## src/rtl/fetch_unit.sv

```systemverilog
// -----------------------------------------------------------------------------
// fetch_unit
// Instruction-fetch stage of the MIPS datapath. Owns the program counter,
// drives the byte address into a 1-cycle registered instruction memory, pairs
// each returned word with its PC and presents it to decode through the IF/ID
// pipeline register. Handles decode stalls and branch/jump redirects from EX.
//
// Optional feature: define FETCH_PERF_CNT_EN to add the fetch_count and
// stall_count performance counter ports.
// -----------------------------------------------------------------------------
module fetch_unit #(
  parameter logic [31:0] RESET_PC = 32'h0000_0000
) (
  input  logic        clk,
  input  logic        rst_n,
  input  logic        stall,
  input  logic        redirect_valid,
  input  logic [31:0] redirect_target,
  output logic [31:0] imem_addr,
  input  logic [31:0] imem_instr,
  output logic [31:0] if_id_instr,
  output logic [31:0] if_id_pc,
  output logic [31:0] if_id_pc_plus4,
  output logic        if_id_valid
`ifdef FETCH_PERF_CNT_EN
  ,
  output logic [31:0] fetch_count,
  output logic [31:0] stall_count
`endif
);

  // Fetch-side state: next PC to issue, PC of the word currently on
  // imem_instr, and whether that word is wanted.
  logic [31:0] pc_q, pc_d;
  logic [31:0] req_pc_q, req_pc_d;
  logic        req_valid_q, req_valid_d;

  // IF/ID pipeline register.
  logic [31:0] if_id_instr_q, if_id_instr_d;
  logic [31:0] if_id_pc_q, if_id_pc_d;
  logic [31:0] if_id_pc_plus4_q, if_id_pc_plus4_d;
  logic        if_id_valid_q, if_id_valid_d;

  logic        fetch_advance;
  logic        if_id_load;

  // While a wanted word is stalled, re-read its address so the memory keeps
  // presenting the same word; a redirect always issues from pc.
  assign imem_addr = (stall && req_valid_q && !redirect_valid) ? req_pc_q : pc_q;

  // A bubble never blocks the fetch, so refill proceeds even under stall.
  assign fetch_advance = !stall || !req_valid_q;

  // Redirect overrides stall so the flush bubble always enters IF/ID.
  assign if_id_load = !stall || redirect_valid;

  // Next-state for the fetch side: redirect, advance, or hold.
  always_comb begin
    // NOTE: every always_comb output gets a default first so no path can
    // leave it unassigned and infer a latch.
    pc_d        = pc_q;
    req_pc_d    = req_pc_q;
    req_valid_d = req_valid_q;
    if (redirect_valid) begin
      pc_d        = {redirect_target[31:2], 2'b00};
      req_pc_d    = imem_addr;
      req_valid_d = 1'b0;
    end else if (fetch_advance) begin
      pc_d        = imem_addr + 32'd4;
      req_pc_d    = imem_addr;
      req_valid_d = 1'b1;
    end
  end

  // Next-state for IF/ID: load the returned word with its PC, or hold.
  always_comb begin
    if_id_instr_d    = if_id_instr_q;
    if_id_pc_d       = if_id_pc_q;
    if_id_pc_plus4_d = if_id_pc_plus4_q;
    if_id_valid_d    = if_id_valid_q;
    if (if_id_load) begin
      if_id_instr_d    = imem_instr;
      if_id_pc_d       = req_pc_q;
      if_id_pc_plus4_d = req_pc_q + 32'd4;
      if_id_valid_d    = req_valid_q && !redirect_valid;
    end
  end

  // Fetch-side state registers.
  always_ff @(posedge clk or negedge rst_n) begin
    // NOTE: state registers use non-blocking assignments so every flop
    // samples the pre-edge values, independent of statement order.
    if (!rst_n) begin
      pc_q        <= RESET_PC;
      req_pc_q    <= 32'h0000_0000;
      req_valid_q <= 1'b0;
    end else begin
      pc_q        <= pc_d;
      req_pc_q    <= req_pc_d;
      req_valid_q <= req_valid_d;
    end
  end

  // IF/ID pipeline register.
  always_ff @(posedge clk or negedge rst_n) begin
    if (!rst_n) begin
      if_id_instr_q    <= 32'h0000_0000;
      if_id_pc_q       <= 32'h0000_0000;
      if_id_pc_plus4_q <= 32'h0000_0000;
      if_id_valid_q    <= 1'b0;
    end else begin
      if_id_instr_q    <= if_id_instr_d;
      if_id_pc_q       <= if_id_pc_d;
      if_id_pc_plus4_q <= if_id_pc_plus4_d;
      if_id_valid_q    <= if_id_valid_d;
    end
  end

  assign if_id_instr    = if_id_instr_q;
  assign if_id_pc       = if_id_pc_q;
  assign if_id_pc_plus4 = if_id_pc_plus4_q;
  assign if_id_valid    = if_id_valid_q;

`ifdef FETCH_PERF_CNT_EN
  logic [31:0] fetch_count_q, fetch_count_d;
  logic [31:0] stall_count_q, stall_count_d;

  // Count real instructions entering IF/ID and cycles spent stalled.
  always_comb begin
    fetch_count_d = fetch_count_q;
    stall_count_d = stall_count_q;
    if (if_id_load && if_id_valid_d) fetch_count_d = fetch_count_q + 32'd1;
    if (stall)                       stall_count_d = stall_count_q + 32'd1;
  end

  // Performance counter registers; wrap naturally mod 2^32.
  always_ff @(posedge clk or negedge rst_n) begin
    if (!rst_n) begin
      fetch_count_q <= 32'h0000_0000;
      stall_count_q <= 32'h0000_0000;
    end else begin
      fetch_count_q <= fetch_count_d;
      stall_count_q <= stall_count_d;
    end
  end

  assign fetch_count = fetch_count_q;
  assign stall_count = stall_count_q;
`endif

endmodule

```

## config.mk

```make
export PLATFORM = asap7
export DESIGN_NAME = fetch_unit
export DESIGN_NICKNAME = d
export VERILOG_FILES = /design/src/rtl/fetch_unit.sv
export SDC_FILE = /design/constraint.sdc
export NUM_CORES = 1
export LEC_CHECK = 0
export ABC_AREA = 1
export BUFFER_PORTS_ARGS = -buffer_cell BUFx2_ASAP7_75t_R
export CAP_MARGIN = 30
export CELL_PAD_IN_SITES_DETAIL_PLACEMENT = 1
export CELL_PAD_IN_SITES_GLOBAL_PLACEMENT = 1
export CORE_UTILIZATION = 23
export CORNER = TC
export CTS_CLUSTER_DIAMETER = 25
export DETAILED_ROUTE_END_ITERATION = 8
export PLACE_DENSITY_LB_ADDON = 0.1
export SYNTH_ARGS = -nofsm -noshare
export SYNTH_HDL_FRONTEND = slang
export SYNTH_SLANG_ARGS = --single-unit
```

## constraint.sdc

```tcl
# times in ps, capacitances in fF
create_clock -name clk -period 480 [get_ports clk]
set_input_delay 24 -clock clk [delete_from_list [all_inputs] [get_ports clk]]
set_output_delay 24 -clock clk [all_outputs]
set_load 2 [all_outputs]
```

== Word level (Yosys, flattened, before mapping) ==
Cells that the tools add are included.
Storage, ports and cells
  flip-flop bits (word level): 162
  output and inout bits: 129
  RAM bits: 0
  bits in latches: 0
  memories: 0
  ROM bits: 0
Operators by class
  equal/unequal tests: 0
  $add $sub $neg: 2
  $lt $le $gt $ge: 0
  muxes and demuxes: 7
  shift operators: 0
  reductions and logical operators: 9
  div/mod/pow operators: 0
  bitwise operators: 0
  $mul: 0
Operator list (number)
  two-way mux 32 bit: 5
  adder 32 x 3 -> 32 bit, second input constant: 2
  logical AND 1 bit: 3
  zero test 1 bit: 3
  logical OR 1 bit: 2
  two-way mux 1 bit: 2
  nonzero test 2 bit: 1

== Longest topological paths before layout ==
Gate-level depths: netlist (run 1).
  word-level depth: 6
  gate-level depth with buffers: 14

== Least setup slack after synthesis (run 1) ==
OpenSTA, ideal clock, no wires.
  kind: register to register
  start: register req_valid_q
  end: register pc_q[29]
  path buffers: 2
  setup time: 25.0 ps
  stages on the path, launching flop included: 15
  arrival time: 342.2 ps
  clock period less this slack: 367.3 ps
  slack: 112.7 ps
  path through: DFFASRHQNx1 BUFx3 NOR2x2 NAND2x2 BUFx4f NAND2x1 NAND2x1 NOR2x1 NAND2x2 NOR2x1 NAND2x1 INVx1 NAND2x1 AOI21x1 OAI21x1
Between the ends
  word-level cells in the longest chain between the ends: 6
  elaborated cells on any way between the ends: 9
Ends and longest elaborated chain
  from (decl): line 36  | logic req_valid_q, req_valid_d;
  from (signal assigned): line 100  | req_valid_q <= req_valid_d;
  logical AND 1 bit (2 in series): line 49  | assign imem_addr = (stall && req_valid_q && !redirect_valid) ? req_pc_q : pc_q;
  two-way mux 32 bit: line 49
  adder 32 x 3 -> 32 bit: line 69  | pc_d = imem_addr + 32'd4;
  two-way mux 32 bit: line 68  | end else if (fetch_advance) begin
  two-way mux 32 bit: line 64  | if (redirect_valid) begin
  to (signal assigned): line 98  | pc_q <= pc_d;
  to (decl): line 34  | logic [31:0] pc_q, pc_d;
Several ways; a longest one is shown, not always the timed one. The select of a mux whose other input is x is not followed.
A chain may end at the register's enable or synchronous reset.

== Worst setup path after layout (run 1) ==
Ends and elaborated chain as after synthesis.

==> results_dict.tcl, run 1 <==
set metrics [dict create \
    synth_seq_cells 160 \
    cts_num_sinks 160 \
    finalSetupTns_ps 0 \
    cts_made_buffers 17 \
    tightestPinTransition_ps 276 \
    synth.yosys.seq_area_share 0.415 \
    tritoncts "built" \
    number_of_top_level_pins 197 \
    vias 11100 \
    cts_max_level 4 \
    synth_ff_type "DFFASRHQNx1_ASAP7_75t_R" \
    grt_start_max_net_pins 89 \
    setup_crit_path_kind "reg2reg" \
    cp_max_fo 40 \
    wirelength_mm 4.16 \
    grt.overflow.total 0 \
    detail_route.wl_per_cell_microns 2.23 \
    floorplan.die_area_sq_um 740 \
    slew-limit-headroom 0.136 \
    synthesis.yosys.warnings 1 \
    syn2layout_area_growth_pct 31.8 \
    cp_data_required_time_ps 540 \
    grt_pass1_vias 10800 \
    post-route-period-util 0.922 \
    postLayoutSetupSlackWorst_ps 37.5 \
    final.setup_skew_ps 6.93 \
    num_rows 93 \
    netlist-cell-type-count 36 \
    vdd_drop_max_mv 3.30 \
    global_route_wire_length_before_repair_mm 6.31 \
    rsz_0062_raised_after_global_routing "no" \
    root_buffer "BUFx8_ASAP7_75t_R" \
    port_buffers 194 \
    fillerInstances 3642 \
    placeableCoreArea_sq_um 632 \
    crit_arrival_ps 502 \
    drt_iter0_drc 164 \
    report.final.hold_viol_count 0 \
    die_h_microns 27.2 \
    cts.path.max_buffers 2 \
    hpwlAfterDp_mm 3.11 \
    drc_errors 0 \
    max_cap_viol_count 0 \
    antenna_cells 0 \
    gp_routability_congestion 0.544 \
    nets_final 1688 \
    cp-start-kind "register" \
    final.min_clock_period_ps 442 \
    netlist_instances 1101 \
    die_width_microns 27.2 \
    drtPass1Iterations 7 \
    fmaxAchievable_mhz 2260 \
    post_route_cells_drive_above_1_share 0.301 \
    clk-insertion-delay-late_ps 83 \
    postSynth.asyncResetShare 1.00 \
    synth.cell_area_sq_um 146 \
    dp_worst_setup_slack_ps 34.5 \
    pwr_density_cell_nw_per_um2 6790 \
    slew_viol_final 0 \
    floorplan.initialDensity 0.231 \
    worst_hold_path_type "in2async" \
    route.detailed.vias_per_inst 5.95 \
    avgSynthCellArea_sq_um 0.133 \
    status "completed" \
    antenna_violating_nets_post_route 0 \
    clk_transition_reported_paths_ps 13 \
    setup_viol_count_final 0 \
    critical_path.endpoint_type "register" \
    grt.total_usage 0.0700 \
    p_leak_nw 125 \
]
[repair_timing]
action	CTS	global route
hold buffers	182	0
hold endpoints to repair	134	0
setup buffers	0	0
endpoints found under the setup margin	0	0
[worst max-delay path, cell delays in order, from the launching register on]
cell and delay [ps]:
DFFASRHQNx1_ASAP7_75t_R 70, NOR2x2_ASAP7_75t_R 21, BUFx10_ASAP7_75t_R 40, BUFx3_ASAP7_75t_R 62
NAND3x1_ASAP7_75t_R 19, NAND2x1_ASAP7_75t_R 30, NOR2x1_ASAP7_75t_R 30, NAND2x1_ASAP7_75t_R 18
NOR2x1_ASAP7_75t_R 24, NAND2x1_ASAP7_75t_R 24, INVx1_ASAP7_75t_R 13, NAND2x1_ASAP7_75t_R 13
AOI21x1_ASAP7_75t_R 14, OAI21x1_ASAP7_75t_R 16
[routing by layer]
metal	vias up	wire (microns)	global-route usage
M1	4340	-	-
M5	0	101	0.0176
M4	111	229	0.0224
M7	-	0	0
M6	0	0	0
M3	325	1870	0.129
M2	6320	1960	0.174
[sequential cells by signal, indices dropped and copies added (netlist names)]
signal,cells
if_id_instr,32
if_id_pc,32
if_id_pc_plus4,30
if_id_valid,1
pc_q,32
req_pc_q,32
req_valid_q,1
[metrics by stage]
stage | instances | total power [mW] | instance area, sq um | utilization | hold slack (ps)
3_3_place_gp | 1652 | 0.820 | 172 | 0.272 | 49.0
3_5_place_dp | 1652 | 0.821 | 172 | 0.272 | 49.2
2_1_floorplan | 1260 | 0.709 | 153 | - | 2.84
6_report | 1866 | 1.31 | 193 | 0.305 | 4.24
4_1_cts | 1866 | 1.33 | 193 | 0.305 | 0.268
5_1_grt | 1866 | 1.37 | 193 | 0.305 | 0.0616
[cell families after synthesis]
group / after synthesis / share of synthesized area
AND/OR/NAND/NOR: 439 / 0.300
AO/OA/AOI/OAI: 257 / 0.190
buffers and inverters: 235 / 0.0856
flip-flops: 160 / 0.415
XOR/XNOR: 9 / 0.00988
other: 1 / 0.000299
[path summary, 6_finish.rpt]
path	startpoint	endpoint	slack, ps	depth (start not counted)
max	req_valid_q	pc_q[29]	38	13
min	rst_n	if_id_instr[30]	4	4
max reg2reg	req_valid_q	pc_q[29]	38	13
min reg2reg	if_id_pc_plus4[9]	if_id_pc_plus4[9]	56	1
max in group asynchronous	rst_n	pc_q[25]	409	4
min in group clk	redirect_target[22]	pc_q[22]	5	5
[area by class of cell]
type / instances / area (sq um) / area share
multi-input combinational: 705 / 72.9 / 0.379
sequential: 160 / 60.7 / 0.315
timing repair buffer: 398 / 30.0 / 0.156
inverter: 178 / 7.87 / 0.0409
tie: 160 / 7.00 / 0.0363
tap: 233 / 6.79 / 0.0353
clock buffer: 22 / 6.24 / 0.0324
clock inverter: 10 / 1.09 / 0.00568
[synthesized netlist by cell type (2+ instances only)]
cell | number | area, sq um
NAND2x1_ASAP7_75t_R | 179 | 15.7
INVx1_ASAP7_75t_R | 176 | 7.70
DFFASRHQNx1_ASAP7_75t_R | 160 | 60.7
NOR2x1_ASAP7_75t_R | 133 | 11.6
OAI21x1_ASAP7_75t_R | 102 | 11.9
AO21x1_ASAP7_75t_R | 90 | 7.87
NAND3x1_ASAP7_75t_R | 63 | 10.1
BUFx2_ASAP7_75t_R | 42 | 3.06
AOI21x1_ASAP7_75t_R | 29 | 3.38
AND2x2_ASAP7_75t_R | 20 | 1.75
OR3x1_ASAP7_75t_R | 13 | 1.14
OA21x2_ASAP7_75t_R | 12 | 1.22
AND3x1_ASAP7_75t_R | 11 | 0.962
BUFx3_ASAP7_75t_R | 8 | 0.700
XOR2x2_ASAP7_75t_R | 8 | 1.28
AOI22x1_ASAP7_75t_R | 7 | 1.02
NAND2x2_ASAP7_75t_R | 7 | 1.02
OAI22x1_ASAP7_75t_R | 7 | 1.02
AO32x1_ASAP7_75t_R | 4 | 0.467
OR2x2_ASAP7_75t_R | 4 | 0.350
BUFx4f_ASAP7_75t_R | 3 | 0.350
BUFx6f_ASAP7_75t_R | 3 | 0.437
NOR2x2_ASAP7_75t_R | 3 | 0.437
AND4x1_ASAP7_75t_R | 2 | 0.204
AO22x1_ASAP7_75t_R | 2 | 0.262
NOR3x1_ASAP7_75t_R | 2 | 0.321
OA211x2_ASAP7_75t_R | 2 | 0.233
[cell usage in the layout (no fill, tap or decap), types with 3 or more instances in the layout]
cell type                  n
AND2x2_ASAP7_75t_R        20
AND3x1_ASAP7_75t_R        11
AO21x1_ASAP7_75t_R        90
AO32x1_ASAP7_75t_R         4
AOI21x1_ASAP7_75t_R       29
AOI22x1_ASAP7_75t_R        7
BUFx10_ASAP7_75t_R         3
BUFx16f_ASAP7_75t_R       16
BUFx2_ASAP7_75t_R        373
BUFx3_ASAP7_75t_R         15
BUFx6f_ASAP7_75t_R         7
BUFx8_ASAP7_75t_R          5
DFFASRHQNx1_ASAP7_75t_R  160
INVx1_ASAP7_75t_R        174
INVx2_ASAP7_75t_R          3
INVx3_ASAP7_75t_R          3
INVx4_ASAP7_75t_R          5
NAND2x1_ASAP7_75t_R      179
NAND2x2_ASAP7_75t_R        7
NAND3x1_ASAP7_75t_R       63
NOR2x1_ASAP7_75t_R       133
NOR2x2_ASAP7_75t_R         3
OA21x2_ASAP7_75t_R        12
OAI21x1_ASAP7_75t_R      102
OAI22x1_ASAP7_75t_R        7
OR2x2_ASAP7_75t_R          4
OR3x1_ASAP7_75t_R         13
TIEHIx1_ASAP7_75t_R      160
XOR2x2_ASAP7_75t_R         8
[power by group]
part           switching, mW  internal [mW]
Clock                  0.188          0.283
Sequential            0.0432          0.392
Combinational          0.240          0.161
(Power assumes the default switching activity.)
==> run 2: changes to the inputs <==
--- a/config.mk
+++ b/config.mk
@@ -5,7 +5,6 @@
 export SDC_FILE = /design/constraint.sdc
 export NUM_CORES = 1
 export LEC_CHECK = 0
-export ABC_AREA = 1
 export BUFFER_PORTS_ARGS = -buffer_cell BUFx2_ASAP7_75t_R
 export CAP_MARGIN = 30
 export CELL_PAD_IN_SITES_DETAIL_PLACEMENT = 1
@@ -14,6 +13,7 @@
 export CORNER = TC
 export CTS_CLUSTER_DIAMETER = 25
 export DETAILED_ROUTE_END_ITERATION = 8
+export HOLD_SLACK_MARGIN = 3.0
 export PLACE_DENSITY_LB_ADDON = 0.1
 export SYNTH_ARGS = -nofsm -noshare
 export SYNTH_HDL_FRONTEND = slang
==> results_dict.tcl, run 2 <==
set metrics [dict create \
    gp_routability_congestion 0.539 \
    crit_path_frequent_cell "BUFx3_ASAP7_75t_R" \
    pwr_density_cell_nw_per_um2 7080 \
    post_synth_main_area_contributors "DFFASRHQNx1_ASAP7_75t_R 47%, AO21x1_ASAP7_75t_R 6.1%, OA21x2_ASAP7_75t_R 4.7%, INVx1_ASAP7_75t_R 4.6%, AND3x1_ASAP7_75t_R 4.5%" \
    fillerInstances 3184 \
    yosysTopAreaCell "DFFASRHQNx1_ASAP7_75t_R" \
    critical_path.endpoint_type "primary output" \
    worst_hold_path_type "in2reg" \
    floorplan.die_area_sq_um 666 \
    floorplan.initialDensity 0.234 \
    fmaxAchievable_mhz 2200 \
    slew_viol_final 0 \
    status "completed" \
    post-synth-top-count-cell "DFFASRHQNx1_ASAP7_75t_R" \
    layout.cells.most_common "BUFx2_ASAP7_75t_R" \
    antenna_violating_nets_post_route 0 \
    max_cap_viol_count 0 \
    nets_final 1504 \
    critPathSlowestCell "DFFASRHQNx1_ASAP7_75t_R" \
    drt-m2-wl_mm 1.86 \
    syn2layout_area_growth_pct 32.7 \
    global_route_wire_length_before_repair_mm 6.13 \
    clk_transition_reported_paths_ps 14 \
    post_route_cells_drive_above_1_share 0.406 \
    drc_errors 0 \
    cp_max_fo 37 \
    synth_seq_cells 160 \
    report.final.hold_viol_count 0 \
    avgSynthCellArea_sq_um 0.138 \
    route.detailed.vias_per_inst 6.51 \
    vias 10600 \
    grt.overflow.total 0 \
    postSynth.asyncResetShare 1.00 \
    drt_iter0_drc 204 \
    cts.path.max_buffers 2 \
    final.setup_skew_ps 7.69 \
    ys_top_cells_by_count "160 x DFFASRHQNx1_ASAP7_75t_R, 138 x INVx1_ASAP7_75t_R, 91 x AO21x1_ASAP7_75t_R" \
    cts_made_buffers 17 \
    grt_start_max_net_pins 79 \
    layout.cells.most_common_list "362 x BUFx2_ASAP7_75t_R, 160 x DFFASRHQNx1_ASAP7_75t_R, 160 x TIEHIx1_ASAP7_75t_R" \
    layout.core_utilization 0.310 \
    synth.cell_area_sq_um 130 \
    detail_route.wl_per_cell_microns 2.51 \
    p_leak_nw 120 \
    rsz_0062_raised_after_global_routing "no" \
    netlist_instances 943 \
    placeableCoreArea_sq_um 558 \
    grt.total_usage 0.0751 \
    slowest_delay_ps 87 \
    synth.yosys.seq_area_share 0.465 \
    num_rows 87 \
    cp-start-kind "register" \
    tritoncts "built" \
    detailroute.wirelength.m4_microns 246 \
    synthesis.yosys.warnings 1 \
    cts_max_level 4 \
    synth_largest_type_area_fraction 0.465 \
    dr_wl_m3_mm 1.87 \
    netlist-cell-type-count 33 \
    post-route-period-util 0.946 \
    die_width_microns 25.8 \
    r2r_cells 8 \
    cts_hold_buffers 169 \
    clk-insertion-delay-late_ps 83 \
    final.min_clock_period_ps 454 \
    antenna_cells 0 \
    grt_pass1_vias 10000 \
    cts_num_sinks 160 \
    postCtsSetupRepairBufs 0 \
    wirelength_mm 4.07 \
    tightestPinTransition_ps 186 \
    vdd_drop_max_mv 2.46 \
    die_h_microns 25.8 \
    finalSetupTns_ps 0 \
    cp_data_required_time_ps 456 \
    r2r_setup_slack_ps 47 \
    hpwlAfterDp_mm 2.81 \
    port_buffers 194 \
    top_layer "M5" \
    synth_ff_type "DFFASRHQNx1_ASAP7_75t_R" \
    crit_arrival_ps 430 \
    drtPass1Iterations 3 \
    setup_crit_path_kind "reg2out" \
    setup_viol_count_final 0 \
    root_buffer "BUFx8_ASAP7_75t_R" \
    slew-limit-headroom 0.418 \
    min_delay_path_depth 4 \
    number_of_top_level_pins 197 \
    cell_chain_of_the_critical_path "OR3x1 > BUFx3 > BUFx3 > NAND2x1 > OA21x2 > BUFx2" \
]
[run 2: cell count changes after synthesis, sizes merged, moves of 39 or more]
cell,before,now
OA21,12,60
AND3,11,67
OAI21,102,16
NAND2,186,46
NOR2,136,20
NAND3,63,3
INV,178,139
[run 2: cell families (layout without fill, tap and decap cells)]
| family | count (synthesis) | count (layout) | share of synthesized area |
|---|---|---|---|
| and+or+nand+nor | 286 | 286 | 0.204 |
| AOI/OAI and AO/OA | 246 | 246 | 0.201 |
| buffers and inverters | 223 | 570 | 0.0956 |
| DFF | 160 | 160 | 0.465 |
| xor gates and xnor gates | 27 | 27 | 0.0332 |
| other | 1 | 160 | 0.000336 |
[run 2: path summary, 6_finish.rpt]
kind	end	start
setup / recovery	imem_addr[7]	req_valid_q
hold reg to reg	if_id_pc[2]	if_id_pc[2]
max in group asynchronous	if_id_pc_plus4[24]	rst_n
setup reg to reg	pc_q[19]	req_valid_q
min in group asynchronous	if_id_pc[17]	rst_n
hold / removal	pc_q[12]	redirect_target[12]
[run 2: final cells by class]
class / instances / area, sq um / area share
tie: 160 / 7.00 / 0.0405
inverter: 139 / 6.12 / 0.0354
tap: 174 / 5.07 / 0.0293
clock buffer: 21 / 5.96 / 0.0345
clock inverter: 11 / 0.962 / 0.00556
multi-input combinational: 559 / 57.2 / 0.330
timing repair buffer: 399 / 30.0 / 0.174
sequential: 160 / 60.7 / 0.351
[run 2: per-stage QoR]
stage / total power, mW / cell area, sq um / cells / setup slack, ps / hold slack, ps
2_1_floorplan: 0.650 / 137 / 1102 / 64.0 / 2.84
3_3_place_gp: 0.750 / 154 / 1422 / 55.0 / 48.8
3_5_place_dp: 0.751 / 154 / 1422 / 56.1 / 48.9
4_1_cts: 1.24 / 173 / 1623 / 25.4 / 3.98
5_1_grt: 1.28 / 173 / 1623 / 5.92 / 3.30
6_report: 1.22 / 173 / 1623 / 26.1 / 8.78
[run 2: routing by layer]
layer,vias up,GRT usage
M1,3975,-
M2,6087,0.183
M3,399,0.141
M4,104,0.0271
M5,0,0.0169
M6,0,0
M7,-,0
[run 2: power breakdown]
group	switching, mW	total (mW)	leakage [nW]	internal, mW
Sequential	0.0419	0.433	28.8	0.391
Combinational	0.171	0.333	80.5	0.161
Clock	0.186	0.459	10.5	0.273
Total	0.399	1.22	120	0.825
[run 2: critical path: cells and delay by family (launching register included)]
kind	cells	cell delay [ps]
flops	1	87
buf+inv	3	109
compound gates	1	28
simple gates	2	87
